File: config.mk
export PLATFORM = asap7
export DESIGN_NAME = ideal_pulse_gen_flat
export DESIGN_NICKNAME = d
export VERILOG_FILES = /design/src/rtl/ideal_pulse_gen_if.sv /design/src/rtl/ideal_pulse_gen.sv /design/src/flat_wrapper.sv
export SDC_FILE = /design/constraint.sdc
export NUM_CORES = 1
export LEC_CHECK = 0
export BUFFER_PORTS_ARGS = -buffer_cell BUFx2_ASAP7_75t_R
export CORE_MARGIN = 3
export CORE_UTILIZATION = 50
export CORNER = WC
export CTS_CLUSTER_DIAMETER = 8
export DETAILED_ROUTE_END_ITERATION = 10
export HOLD_SLACK_MARGIN = 3.0
export PLACE_DENSITY_LB_ADDON = 0.2
export SYNTH_ARGS = -nofsm -noshare
export SYNTH_HDL_FRONTEND = slang
export SYNTH_SLANG_ARGS = --single-unit
File: constraint.sdc
# times in ps, capacitances in fF
create_clock -name clk_ref_i -period 2230 [get_ports clk_ref_i]
set_input_delay 557.5 -clock clk_ref_i [delete_from_list [all_inputs] [get_ports clk_ref_i]]
set_output_delay 557.5 -clock clk_ref_i [all_outputs]
set_load 2 [all_outputs]
File: src/rtl/ideal_pulse_gen_if.sv
// ---------------------------------------------------------------------------
// ideal_pulse_gen_if
// Request channel into the pulse generator. Each request carries a target
// time {utc, coarse} on the shared timebase, a fine-delay setting that is
// passed through to the delay line, and a pulse width in reference cycles.
//   valid  : request present (master -> slave)
//   ready  : request queue can accept (slave -> master)
//   utc    : target seconds
//   coarse : target coarse cycle within the second
//   frac   : fine-delay setting, passed through untouched
//   width  : pulse length in reference cycles (0 behaves as 1)
// ---------------------------------------------------------------------------
interface ideal_pulse_gen_if;
    logic        valid;
    logic        ready;
    logic [31:0] utc;
    logic [27:0] coarse;
    logic [22:0] frac;
    logic [27:0] width;

    modport master (output valid, utc, coarse, frac, width, input ready);
    modport slave  (input valid, utc, coarse, frac, width, output ready);
endinterface

File: src/rtl/ideal_pulse_gen.sv
// ---------------------------------------------------------------------------
// ideal_pulse_gen
// Timestamp-driven pulse generator. Requests are queued in a small FIFO,
// popped one at a time, compared against the shared {utc, coarse} timebase
// and, on an exact match, turned into a pulse of the requested length. The
// fine-delay part of the popped request is presented to the delay line.
//
// Ports:
//   clk_ref_i     : reference clock
//   rst_i         : asynchronous, active-high reset
//   enable_i      : channel enable; low flushes the queue and idles the FSM
//   cntr_utc_i    : timebase seconds
//   cntr_coarse_i : timebase coarse count, 0..g_coarse_range-1
//   req           : request channel (slave side)
//   pulse_o       : output pulse, one cycle after the timebase match
//   delay_frac_o  : fine setting of the current/armed event
//   done_p1_o     : strobe in the last pulse cycle
//   missed_p1_o   : strobe when an armed request is late or invalid
//   count_o       : FIFO occupancy
// ---------------------------------------------------------------------------
module ideal_pulse_gen #(
    parameter int unsigned g_queue_depth  = 4,
    parameter int unsigned g_coarse_range = 125000000
) (
    input  logic                             clk_ref_i,
    input  logic                             rst_i,
    input  logic                             enable_i,
    input  logic [31:0]                      cntr_utc_i,
    input  logic [27:0]                      cntr_coarse_i,
    ideal_pulse_gen_if.slave                 req,
    output logic                             pulse_o,
    output logic [22:0]                      delay_frac_o,
    output logic                             done_p1_o,
    output logic                             missed_p1_o,
    output logic [$clog2(g_queue_depth):0]   count_o
);

    localparam int unsigned       PTR_W        = $clog2(g_queue_depth);
    localparam int unsigned       CNT_W        = PTR_W + 1;
    localparam logic [CNT_W-1:0]  DEPTH        = CNT_W'(g_queue_depth);
    localparam logic [27:0]       COARSE_RANGE = 28'(g_coarse_range);

    localparam logic [1:0] S_IDLE  = 2'd0;
    localparam logic [1:0] S_ARMED = 2'd1;
    localparam logic [1:0] S_PULSE = 2'd2;

    typedef struct packed {
        logic [31:0] utc;
        logic [27:0] coarse;
        logic [22:0] frac;
        logic [27:0] width;
    } req_t;

    // Request FIFO
    req_t             fifo_mem [g_queue_depth];
    logic [PTR_W-1:0] wr_ptr_q, wr_ptr_d;
    logic [PTR_W-1:0] rd_ptr_q, rd_ptr_d;
    logic [CNT_W-1:0] count_q, count_d;
    logic             push;
    logic             pop;
    req_t             head;

    // Event FSM
    logic [1:0]  state_q, state_d;
    logic [31:0] tgt_utc_q, tgt_utc_d;
    logic [27:0] tgt_coarse_q, tgt_coarse_d;
    logic [27:0] width_q, width_d;
    logic [27:0] cnt_q, cnt_d;
    logic [22:0] frac_q, frac_d;
    logic        pulse_q, pulse_d;
    logic        done_q, done_d;
    logic        missed;
    logic [59:0] target;
    logic [59:0] now;

    // Ready is withheld on the full cycle, so a pop on a full FIFO can never
    // coincide with a push; the slot it frees is offered on the next cycle.
    assign req.ready = enable_i && !rst_i && (count_q < DEPTH);
    assign push      = req.valid && req.ready;
    assign pop       = enable_i && (state_q == S_IDLE) && (count_q != '0);
    assign head      = fifo_mem[rd_ptr_q];

    // {utc, coarse} compares correctly as one unsigned number because coarse
    // wraps to 0 exactly when utc increments.
    assign target = {tgt_utc_q, tgt_coarse_q};
    assign now    = {cntr_utc_i, cntr_coarse_i};

    always_comb begin
        // NOTE: every signal assigned here gets a default first, so no path
        // leaves a value unassigned and no latch is inferred.
        wr_ptr_d = wr_ptr_q;
        rd_ptr_d = rd_ptr_q;
        count_d  = count_q;
        if (!enable_i) begin
            wr_ptr_d = '0;
            rd_ptr_d = '0;
            count_d  = '0;
        end else begin
            if (push) wr_ptr_d = wr_ptr_q + PTR_W'(1);
            if (pop)  rd_ptr_d = rd_ptr_q + PTR_W'(1);
            case ({push, pop})
                2'b10:   count_d = count_q + CNT_W'(1);
                2'b01:   count_d = count_q - CNT_W'(1);
                default: count_d = count_q;
            endcase
        end
    end

    always_comb begin
        state_d      = state_q;
        tgt_utc_d    = tgt_utc_q;
        tgt_coarse_d = tgt_coarse_q;
        width_d      = width_q;
        cnt_d        = cnt_q;
        frac_d       = frac_q;
        missed       = 1'b0;
        if (!enable_i) begin
            // Aborted events leave silently: no done/missed strobe.
            state_d = S_IDLE;
        end else begin
            case (state_q)
                S_IDLE: begin
                    if (pop) begin
                        tgt_utc_d    = head.utc;
                        tgt_coarse_d = head.coarse;
                        width_d      = head.width;
                        frac_d       = head.frac;
                        state_d      = S_ARMED;
                    end
                end
                S_ARMED: begin
                    if (tgt_coarse_q >= COARSE_RANGE || target < now) begin
                        missed  = 1'b1;
                        state_d = S_IDLE;
                    end else if (target == now) begin
                        cnt_d   = (width_q == '0) ? '0 : width_q - 28'd1;
                        state_d = S_PULSE;
                    end
                end
                S_PULSE: begin
                    if (cnt_q == '0) begin
                        state_d = S_IDLE;
                    end else begin
                        cnt_d = cnt_q - 28'd1;
                    end
                end
                default: state_d = S_IDLE;
            endcase
        end
        // Outputs are registered from the next state so the pulse and the
        // done strobe come straight off flops.
        pulse_d = (state_d == S_PULSE);
        done_d  = (state_d == S_PULSE) && (cnt_d == '0);
    end

    always_ff @(posedge clk_ref_i or posedge rst_i) begin
        // NOTE: state flops use non-blocking assignments so every flop samples
        // the pre-edge values regardless of statement order.
        if (rst_i) begin
            wr_ptr_q     <= '0;
            rd_ptr_q     <= '0;
            count_q      <= '0;
            state_q      <= S_IDLE;
            tgt_utc_q    <= '0;
            tgt_coarse_q <= '0;
            width_q      <= '0;
            cnt_q        <= '0;
            frac_q       <= '0;
            pulse_q      <= 1'b0;
            done_q       <= 1'b0;
        end else begin
            wr_ptr_q     <= wr_ptr_d;
            rd_ptr_q     <= rd_ptr_d;
            count_q      <= count_d;
            state_q      <= state_d;
            tgt_utc_q    <= tgt_utc_d;
            tgt_coarse_q <= tgt_coarse_d;
            width_q      <= width_d;
            cnt_q        <= cnt_d;
            frac_q       <= frac_d;
            pulse_q      <= pulse_d;
            done_q       <= done_d;
        end
    end

    // NOTE: the storage array is not reset; occupancy is tracked by the reset
    // pointers and count, so stale entries are never read.
    always_ff @(posedge clk_ref_i) begin
        if (push) begin
            fifo_mem[wr_ptr_q] <= '{utc: req.utc, coarse: req.coarse,
                                    frac: req.frac, width: req.width};
        end
    end

    assign pulse_o      = pulse_q;
    assign done_p1_o    = done_q;
    assign missed_p1_o  = missed;
    assign delay_frac_o = frac_q;
    assign count_o      = count_q;

endmodule

File: src/flat_wrapper.sv
// flat-port wrapper written by rule: the top's interface ports become plain ports
module ideal_pulse_gen_flat 
#(
    parameter int unsigned g_queue_depth  = 4,
    parameter int unsigned g_coarse_range = 125000000
)
  (clk_ref_i, rst_i, enable_i, cntr_utc_i, cntr_coarse_i, pulse_o, delay_frac_o, done_p1_o, missed_p1_o, count_o, req_valid, req_utc, req_coarse, req_frac, req_width, req_ready);
  ideal_pulse_gen_if req_i ();
  input  logic clk_ref_i;
  input  logic rst_i;
  input  logic enable_i;
  input  logic [31:0] cntr_utc_i;
  input  logic [27:0] cntr_coarse_i;
  output logic pulse_o;
  output logic [22:0] delay_frac_o;
  output logic done_p1_o;
  output logic missed_p1_o;
  output logic [$clog2(g_queue_depth):0] count_o;
  input wire logic [$bits(req_i.valid)-1:0] req_valid;
  input wire logic [$bits(req_i.utc)-1:0] req_utc;
  input wire logic [$bits(req_i.coarse)-1:0] req_coarse;
  input wire logic [$bits(req_i.frac)-1:0] req_frac;
  input wire logic [$bits(req_i.width)-1:0] req_width;
  output wire logic [$bits(req_i.ready)-1:0] req_ready;
  assign req_i.valid = req_valid;
  assign req_i.utc = req_utc;
  assign req_i.coarse = req_coarse;
  assign req_i.frac = req_frac;
  assign req_i.width = req_width;
  assign req_ready = req_i.ready;
  ideal_pulse_gen #(.g_queue_depth(g_queue_depth), .g_coarse_range(g_coarse_range)) u_core (.clk_ref_i(clk_ref_i), .rst_i(rst_i), .enable_i(enable_i), .cntr_utc_i(cntr_utc_i), .cntr_coarse_i(cntr_coarse_i), .req(req_i), .pulse_o(pulse_o), .delay_frac_o(delay_frac_o), .done_p1_o(done_p1_o), .missed_p1_o(missed_p1_o), .count_o(count_o));
endmodule
==> results of run 1 <==
## kinds of logic after synthesis
logic type | count (synthesis) | share of synthesized area, %
AO/OA/AOI/OAI | 1025 | 25.05
AND/OR/NAND/NOR | 916 | 19.90
flip-flops | 593 | 44.61
buffers and inverters | 515 | 6.991
XOR/XNOR | 70 | 2.767
adder cells (fa/ha/maj) | 21 | 0.6785
other | 1 | 0.01049
## power groups by stage
stage / combinational (mW) / clock (mW) / sequential [mW]
floorplan: 0.408 / 0 / 0.523
global placement: 0.445 / 0 / 0.534
detailed placement: 0.451 / 0 / 0.537
CTS: 0.453 / 0.227 / 0.530
global route: 0.478 / 0.235 / 0.537
finish: 0.452 / 0.225 / 0.529
## registers in the layout (all words and copies together), names as in the netlist, 2 cells and up
register,flops
u_core.wr_ptr_q,2
u_core.tgt_coarse_q,28
u_core.count_o,3
u_core.tgt_utc_q,32
u_core.delay_frac_o,23
u_core.rd_ptr_q,2
u_core.cnt_q,28
u_core.width_q,28
u_core.fifo_mem,444
## area by class of cell
class                           instances  area, sq um  share of cell area (%)
Clock buffer                           58        16.68                   3.685
Clock inverter                         15        2.901                  0.6410
Inverter                              294        12.95                   2.860
Sequential cell                       593        186.0                   41.08
Multi-Input combinational cell       2032        201.7                   44.56
Tap cell                              266        7.757                   1.714
Timing Repair Buffer                  235        18.18                   4.017
Tie cell                              149        6.517                   1.440
## final timing paths
| kind | end | start |
|---|---|---|
| min in group asynchronous | u_core.tgt_utc_q[30] | rst_i |
| max reg2reg | u_core.done_p1_o | u_core.tgt_coarse_q[11] |
| min reg2reg | u_core.delay_frac_o[6] | u_core.delay_frac_o[6] |
| max | missed_p1_o | cntr_coarse_i[7] |
| max in group asynchronous | u_core.delay_frac_o[19] | rst_i |
| min | u_core.delay_frac_o[6] | u_core.delay_frac_o[6] |
## synth_stat cells (all sizes together), types with 5 or more instances
| cell type | number |
|---|---|
| OA22 | 12 |
| NAND2 | 151 |
| AOI211 | 6 |
| OR2 | 27 |
| AOI21 | 121 |
| DFFHQN | 444 |
| DFFASRHQN | 149 |
| OAI21 | 10 |
| NOR2 | 464 |
| XOR2 | 7 |
| AND2 | 145 |
| AND4 | 24 |
| OA21 | 22 |
| OA211 | 241 |
| AND3 | 36 |
| XNOR2 | 63 |
| BUF | 221 |
| AO21 | 587 |
| INV | 294 |
| OR4 | 13 |
| AND5 | 18 |
| OR3 | 20 |
| NOR3 | 5 |
| NAND3 | 7 |
| MAJ | 20 |
| OR5 | 6 |
## per-layer routing
layer / GRT usage (%) / vias to the layer above
M1: - / 10719
M2: 19.99 / 15049
M3: 16.40 / 1303
M4: 2.767 / 218
M5: 2.779 / 2
M6: 0 / 0
M7: 0 / -
==> impl_metrics.json, run 1 <==
{
  "fmax_mhz": 621.4,
  "cts_sinks": 593,
  "stdcell_area_sq_um": 452.7,
  "startpoint_type": "input pin",
  "clock_latency_ps": 136,
  "clk_pin_slew_worst_paths_ps": 23,
  "leakagePower_nw": 4956,
  "r2r_slack_ps": 1337,
  "fin_crit_sh_pct": 72.17,
  "routedWlPerCell_microns": 2.478,
  "instances_no_fill": 3642,
  "hpwl_mm": 5.892,
  "initial_core_util_pct": 50.51,
  "yosys_warnings": 1,
  "postCtsSetupBuffers": 0,
  "clock_tree.root_cell": "BUFx8",
  "yosysSeqAreaShare_pct": 44.61,
  "status": "finished, final reports clean",
  "wl_m4_microns": 909,
  "critPathRequiredTime_ps": 1673,
  "yosys.cell_types.count": 47,
  "ant_nets": 0,
  "cts.htree.levels": 2,
  "nets": 3522,
  "cts_inserted_buffers": 41,
  "wl_m2_mm": 3.573,
  "initialDrtViolationCount": 559,
  "power_switching_mw": 0.3795,
  "synthArstFlopShare_pct": 25.13,
  "grt.total_usage_pct": 8.583,
  "synth_top_area_share_pct": 31.06,
  "crit_slowest_cell": "OA211x2",
  "critPathMaxStageDelay_ps": 65,
  "grt_pass1_wl_mm": 13.76,
  "seqPwrFrac_pct": 43.9,
  "critPathTopFamily": "compound AO/OA/AOI/OAI gates",
  "wl_mm": 9.024,
  "p_sw_share_pct": 31.48,
  "dp_cells": 3569,
  "layout_common_cells": "586 x AO21x1, 463 x NOR2x1, 444 x DFFHQNx1, 292 x INVx1, 241 x OA211x2",
  "place_congestion": 0.5835,
  "cts-hold-fix-buffers": 0,
  "power_mw": 1.206,
  "vias": 27291,
  "hold_violations": 0,
  "num-fill-cells": 4208,
  "max-vdd-ir-drop_uv": 1074,
  "worstSetupPathType": "in -> out",
  "drcViolationCount": 0,
  "rsz0062_at_grt": "no",
  "fin_skew_ps": 13.90,
  "crit_cells": 11,
  "yosys-top-cells-area": "DFFHQNx1 31%, DFFASRHQNx1 14%, AO21x1 12%",
  "cts_tree": "done",
  "synth_area_leader_cell": "DFFHQNx1",
  "wl_m3_mm": 4.102,
  "setup_ws_ps": 620.7,
  "placed_area_sq_um": 433.1,
  "pre_cts_ws_ps": 610.2,
  "diodes": 0,
  "p_int_mw": 0.8213,
  "p_comb_share_pct": 37.5,
  "setup_violations": 0,
  "reg2reg_depth": 11,
  "tightest_slew_ps": 295.8,
  "synthFlopType": "DFFHQNx1",
  "powerDensity_mw_per_mm2": 2664,
  "worst-path-buf-inv": 2,
  "die_h_microns": 34.87,
  "finalSetupTns_ps": 0,
  "grt_start_max_net_pins": 96,
  "cts-resized-gates": 0,
  "crit_arrival_ps": 1052,
  "slew_viol_final": 0,
  "die_area_sq_mm": 0.001216,
  "io_pins": 205,
  "ys_ff_latch": 593,
  "final_util_pct": 54.85,
  "grt_pass1_vias": 25086,
  "syn_area_sq_um": 416.9,
  "dr.pass1.iters": 4,
  "syn_area_per_cell_sq_um": 0.1327,
  "rows": 106,
  "die_width_microns": 34.87,
  "path_cells": "BUFx2, XNOR2x2, OR3x1, OA21x2, OA22x2, OA211x2, OR3x1, NAND2x1, AO221x1, AOI21x1, BUFx2",
  "clockBufferDepth": 3,
  "final_common_cell": "AO21x1",
  "whs_ps": 84.03,
  "routed_via_density": 7.493,
  "portBuffers": 204,
  "hold_class": "reg -> reg",
  "relSlewSlack_pct": 7.547,
  "grt-ovfl-total": 0,
  "end_kind": "primary output",
  "synthCells": 3141,
  "crit_fanout": 3,
  "core_sq_um": 825.3,
  "clockPowerShare_pct": 18.6,
  "drive_above_1_share_pct": 25.00,
  "worstHoldPathCells": 1,
  "layout_min_cycle_time_ps": 1609,
  "maxCapViolations": 0,
  "area_growth_pct": 8.586
}
Power figures use the tool's default switching activity.
==> inputs of run 2 (changes only) <==
- clock period: 2230 -> 1440 ps (I/O delays scaled with it)
==> impl_metrics.json, run 2 (synthesized netlist as in run 1, its figures left out) <==
{
  "status": "finished, final reports clean",
  "layout_min_cycle_time_ps": 1210,
  "die_area_sq_mm": 0.001216,
  "maxCapViolations": 0,
  "fin_crit_sh_pct": 84.05,
  "initial_core_util_pct": 50.51,
  "final_common_cell": "AO21x1",
  "power_mw": 1.870,
  "largest_register_ffs": 444,
  "seqPwrFrac_pct": 43.8,
  "core_sq_um": 825.3,
  "cts.htree.levels": 2,
  "die_h_microns": 34.87,
  "io_pins": 205,
  "cts_tree": "done",
  "clk_pin_slew_worst_paths_ps": 23,
  "tightest_slew_ps": 303.3,
  "critPathMaxStageDelay_ps": 86,
  "crit_fanout": 3,
  "initialDrtViolationCount": 646,
  "powerDensity_mw_per_mm2": 4113,
  "crit_arrival_ps": 850,
  "end_kind": "primary output",
  "cts-resized-gates": 0,
  "largest_register": "u_core.fifo_mem",
  "fmax_mhz": 826.3,
  "finalSetupTns_ps": 0,
  "relSlewSlack_pct": 5.217,
  "rows": 106,
  "leakagePower_nw": 4991,
  "fin_skew_ps": 15.09,
  "r2r-start": "u_core.tgt_utc_q[31]",
  "drive_above_1_share_pct": 25.11,
  "worstSetupPathType": "in -> out",
  "routed_via_density": 7.515,
  "crit_start": "cntr_coarse_i[27]",
  "slew_viol_final": 0,
  "clock_tree.root_cell": "BUFx8",
  "multi_input_area_sq_um": 201.7,
  "layout_common_cells": "586 x AO21x1, 463 x NOR2x1, 444 x DFFHQNx1, 292 x INVx1, 241 x OA211x2",
  "grt_pass1_wl_mm": 13.71,
  "r2r_slack_ps": 526,
  "p_sw_share_pct": 31.61,
  "dp_cells": 3567,
  "endpoint": "missed_p1_o",
  "hpwl_mm": 5.858,
  "vias": 27409,
  "instances_no_fill": 3647,
  "ant_nets": 0,
  "area_growth_pct": 9.062,
  "grt_pass1_vias": 25271,
  "cts_sinks": 593,
  "num-fill-cells": 4224,
  "p_comb_share_pct": 37.4,
  "critPathRequiredTime_ps": 1080,
  "max-vdd-ir-drop_uv": 1551,
  "p_int_mw": 1.274,
  "reg_top3": "u_core.fifo_mem x444, u_core.tgt_utc_q x32",
  "nets": 3523,
  "setup_violations": 0,
  "hold_violations": 0,
  "r2r_end": "u_core.done_p1_o",
  "portBuffers": 204,
  "cpMostUsedCell": "BUFx2",
  "postCtsSetupBuffers": 0,
  "cts-hold-fix-buffers": 0,
  "crit_slowest_cell": "OR4x1",
  "reg2reg_depth": 10,
  "rsz0062_at_grt": "no",
  "routedWlPerCell_microns": 2.468,
  "grt.total_usage_pct": 8.548,
  "power_switching_mw": 0.5911,
  "hold_class": "reg -> reg",
  "clock_latency_ps": 139,
  "wl_mm": 8.999,
  "place_congestion": 0.5667,
  "diodes": 0,
  "clockBufferDepth": 3,
  "grt_start_max_net_pins": 113,
  "area.sequential_sq_um": 186.0,
  "cts_inserted_buffers": 42,
  "drcViolationCount": 0,
  "clockPowerShare_pct": 18.8,
  "die_width_microns": 34.87,
  "dr.pass1.iters": 4,
  "startpoint_type": "input pin",
  "grt-ovfl-total": 0,
  "path_cells": "BUFx2, XNOR2x1, OR5x1, OR4x1, AO21x1, OA211x2, NAND2x1, AO221x1, AOI21x1, BUFx2"
}
## run 2: changes by cell type in the layout (fill, tap and decap cells not counted), moves of 2 or more
cell	before	now
BUFx3	9	2
BUFx4f	4	1
BUFx6f	3	8
BUFx16f	36	41
BUFx2	209	215
CKINVDCx8	0	2
BUFx10	5	3
BUFx5	16	14
INVx6	5	3
## run 2: per-layer routing
metal | wire length, microns | vias to the layer above | share of wire [%] | global-route usage (%)
M7 | 0 | - | 0 | 0
M6 | 0 | 0 | 0 | 0
M5 | 443 | 2 | 4.9 | 2.772
M4 | 883 | 214 | 9.8 | 2.727
M3 | 4157 | 1356 | 46 | 16.61
M2 | 3514 | 15113 | 39 | 19.61
M1 | - | 10724 | - | -
## run 2: layout make-up
| type | count | area share, % |
|---|---|---|
| Tap cell | 266 | 1.706 |
| Timing Repair Buffer | 235 | 4.172 |
| Sequential cell | 593 | 40.90 |
| Inverter | 294 | 2.854 |
| Multi-Input combinational cell | 2032 | 44.37 |
| Tie cell | 149 | 1.433 |
| Clock inverter | 18 | 0.8691 |
| Clock buffer | 60 | 3.694 |
## run 2: power groups by stage
stage / Sequential [mW] / Combinational (mW) / Clock, mW
after floorplan: 0.808 / 0.631 / 0
after global placement: 0.826 / 0.687 / 0
after detailed placement: 0.831 / 0.697 / 0
after CTS: 0.819 / 0.700 / 0.356
after global routing: 0.830 / 0.739 / 0.368
final: 0.819 / 0.699 / 0.353
## run 2: critical path, delay by kind of cell
kind / cells / cell delay, ps
AND/OR/NAND/NOR: 3 / 194
buffers and inverters: 2 / 78
AO/OA/AOI/OAI: 4 / 181
XOR/XNOR: 1 / 35
## run 2: worst min path at each step
stage | from | endpoint | slack, ps | cells past startpoint
6_report | u_core.delay_frac_o[7] | u_core.delay_frac_o[7] | 83 | 1
5_1_grt | u_core.delay_frac_o[1] | u_core.delay_frac_o[1] | 87 | 1
4_1_cts | u_core.delay_frac_o[1] | u_core.delay_frac_o[1] | 85 | 1
3_5_place_dp | u_core.delay_frac_o[1] | u_core.delay_frac_o[1] | 85 | 1
3_3_place_gp | u_core.delay_frac_o[12] | u_core.delay_frac_o[12] | 84 | 1
2_1_floorplan | u_core.delay_frac_o[0] | u_core.delay_frac_o[0] | 81 | 1
## run 2: per-stage QoR
step | area [sq um] | hold WS [ps] | utilization (%) | worst slack (ps)
floorplan | 423.4 | 80.67 | - | 238.1
global placement | 433.1 | 83.54 | 52.48 | 223.1
detailed placement | 433.1 | 84.56 | 52.48 | 223.7
CTS | 453.9 | 84.55 | 55.00 | 222.9
global route | 454.6 | 86.63 | 55.09 | 214.5
finish | 454.6 | 83.33 | 55.09 | 229.7
==> inputs of run 3 (changes only) <==
- clock period: 1440 -> 1110 ps (I/O delays scaled with it)
==> impl_metrics.json, run 3 (synthesized netlist as in run 1, its figures left out) <==
{
  "wl_m3_mm": 4.092,
  "crit_start": "cntr_coarse_i[27]",
  "cts-resized-gates": 0,
  "vias": 27529,
  "rows": 106,
  "worstSetupPathType": "in -> out",
  "clockBufferDepth": 3,
  "drive_above_1_share_pct": 25.29,
  "powerDensity_mw_per_mm2": 5292,
  "setup_ws_ps": 74.88,
  "relSlewSlack_pct": 9.031,
  "largest_register_ffs": 444,
  "ant_nets": 0,
  "die_area_sq_mm": 0.001216,
  "stdcell_area_sq_um": 452.1,
  "place_congestion": 0.5776,
  "crit_fanout": 3,
  "path_cells": "BUFx2, XNOR2x1, OR5x1, OR4x1, AO21x1, OA211x2, NAND2x1, AO221x1, AOI21x1, BUFx2",
  "end_kind": "primary output",
  "cts_tree": "done",
  "fmax_mhz": 966.1,
  "initialDrtViolationCount": 621,
  "diodes": 0,
  "postCtsSetupBuffers": 0,
  "reg_top3": "u_core.fifo_mem x444, u_core.tgt_utc_q x32",
  "hpwl_mm": 5.981,
  "drcViolationCount": 0,
  "reg2reg_depth": 10,
  "max-vdd-ir-drop_uv": 1800,
  "r2r-start": "u_core.tgt_coarse_q[11]",
  "cts_inserted_buffers": 41,
  "tightest_slew_ps": 291.1,
  "cts.htree.levels": 2,
  "initial_core_util_pct": 50.51,
  "routed_via_density": 7.532,
  "largest_register": "u_core.fifo_mem",
  "layout_common_cells": "586 x AO21x1, 463 x NOR2x1, 444 x DFFHQNx1, 292 x INVx1, 241 x OA211x2",
  "critPathRequiredTime_ps": 833,
  "cts-hold-fix-buffers": 0,
  "hold_violations": 0,
  "nets": 3532,
  "power_mw": 2.392,
  "cpMostUsedCell": "BUFx2",
  "critPathMaxStageDelay_ps": 83,
  "slew_viol_final": 0,
  "core_sq_um": 825.3,
  "layout_min_cycle_time_ps": 1035,
  "clock_tree.root_cell": "BUFx8",
  "die_h_microns": 34.87,
  "grt-ovfl-total": 0,
  "finalSetupTns_ps": 0,
  "r2r_slack_ps": 224,
  "pre_cts_ws_ps": 65.83,
  "clk_pin_slew_worst_paths_ps": 22,
  "io_pins": 205,
  "fin_skew_ps": 14.57,
  "instances_no_fill": 3655,
  "routedWlPerCell_microns": 2.454,
  "worstHoldPathCells": 1,
  "grt_pass1_wl_mm": 13.65,
  "wl_m4_microns": 888,
  "dp_cells": 3579,
  "maxCapViolations": 0,
  "status": "finished, final reports clean",
  "hold_start": "u_core.delay_frac_o[9]",
  "whs_endpoint": "u_core.delay_frac_o[9]",
  "startpoint_type": "input pin",
  "hold_class": "reg -> reg",
  "dr.pass1.iters": 4,
  "grt.total_usage_pct": 8.488,
  "r2r_end": "u_core.done_p1_o",
  "final_common_cell": "AO21x1",
  "rsz0062_at_grt": "no",
  "setup_violations": 0,
  "placed_area_sq_um": 433.9,
  "cts_sinks": 593,
  "wl_m2_mm": 3.508,
  "grt_start_max_net_pins": 104,
  "num-fill-cells": 4160,
  "portBuffers": 204,
  "multi_input_area_sq_um": 201.7,
  "fin_crit_sh_pct": 93.25,
  "crit_arrival_ps": 758,
  "grt_pass1_vias": 24957,
  "clock_latency_ps": 139,
  "leakagePower_nw": 4952,
  "crit_slowest_cell": "OR4x1",
  "wl_mm": 8.968,
  "area.sequential_sq_um": 186.0,
  "die_width_microns": 34.87,
  "area_growth_pct": 8.443
}
## run 3: per-layer routing
| layer | GRT usage [%] | up-vias | share of wire [%] |
|---|---|---|---|
| M3 | 16.22 | 1428 | 46 |
| M5 | 2.984 | 2 | 5.3 |
| M4 | 2.531 | 214 | 9.9 |
| M2 | 19.76 | 15146 | 39 |
| M1 | - | 10739 | - |
| M7 | 0 | - | 0 |
| M6 | 0 | 0 | 0.033 |
## run 3: cell type report
type,count,share of cell area [%]
Tie cell,149,1.442
Timing Repair Buffer,245,4.206
Clock inverter,18,0.6160
Sequential cell,593,41.13
Tap cell,266,1.716
Clock buffer,58,3.393
Multi-Input combinational cell,2032,44.62
Inverter,294,2.870
## run 3: stage by stage
step	utilization [%]	hold slack [ps]
3_5_place_dp	52.58	84.00
6_report	54.78	83.53
5_1_grt	54.78	86.13
2_1_floorplan	-	80.67
3_3_place_gp	52.58	83.33
4_1_cts	54.78	84.25
## run 3: critical path: cells and delay by family
family / cells / cell delay (ps)
xor+xnor: 1 / 34
simple gates: 3 / 191
buf+inv: 2 / 74
compound gates: 4 / 178
## run 3: where the power goes
| part | leakage, nW | switching [mW] | internal [mW] |
|---|---|---|---|
| combinational | 2780 | 0.381 | 0.520 |
| clock | 365 | 0.191 | 0.235 |
| sequential | 1810 | 0.189 | 0.871 |
## run 3: worst max path at each step
stage	endpoint	slack (ps)	cells after the start
final	missed_p1_o	75	10
after global routing	missed_p1_o	53	10
after CTS	missed_p1_o	65	10
after detailed placement	missed_p1_o	66	10
after global placement	missed_p1_o	69	10
after floorplan	u_core.count_o[2]	27	11
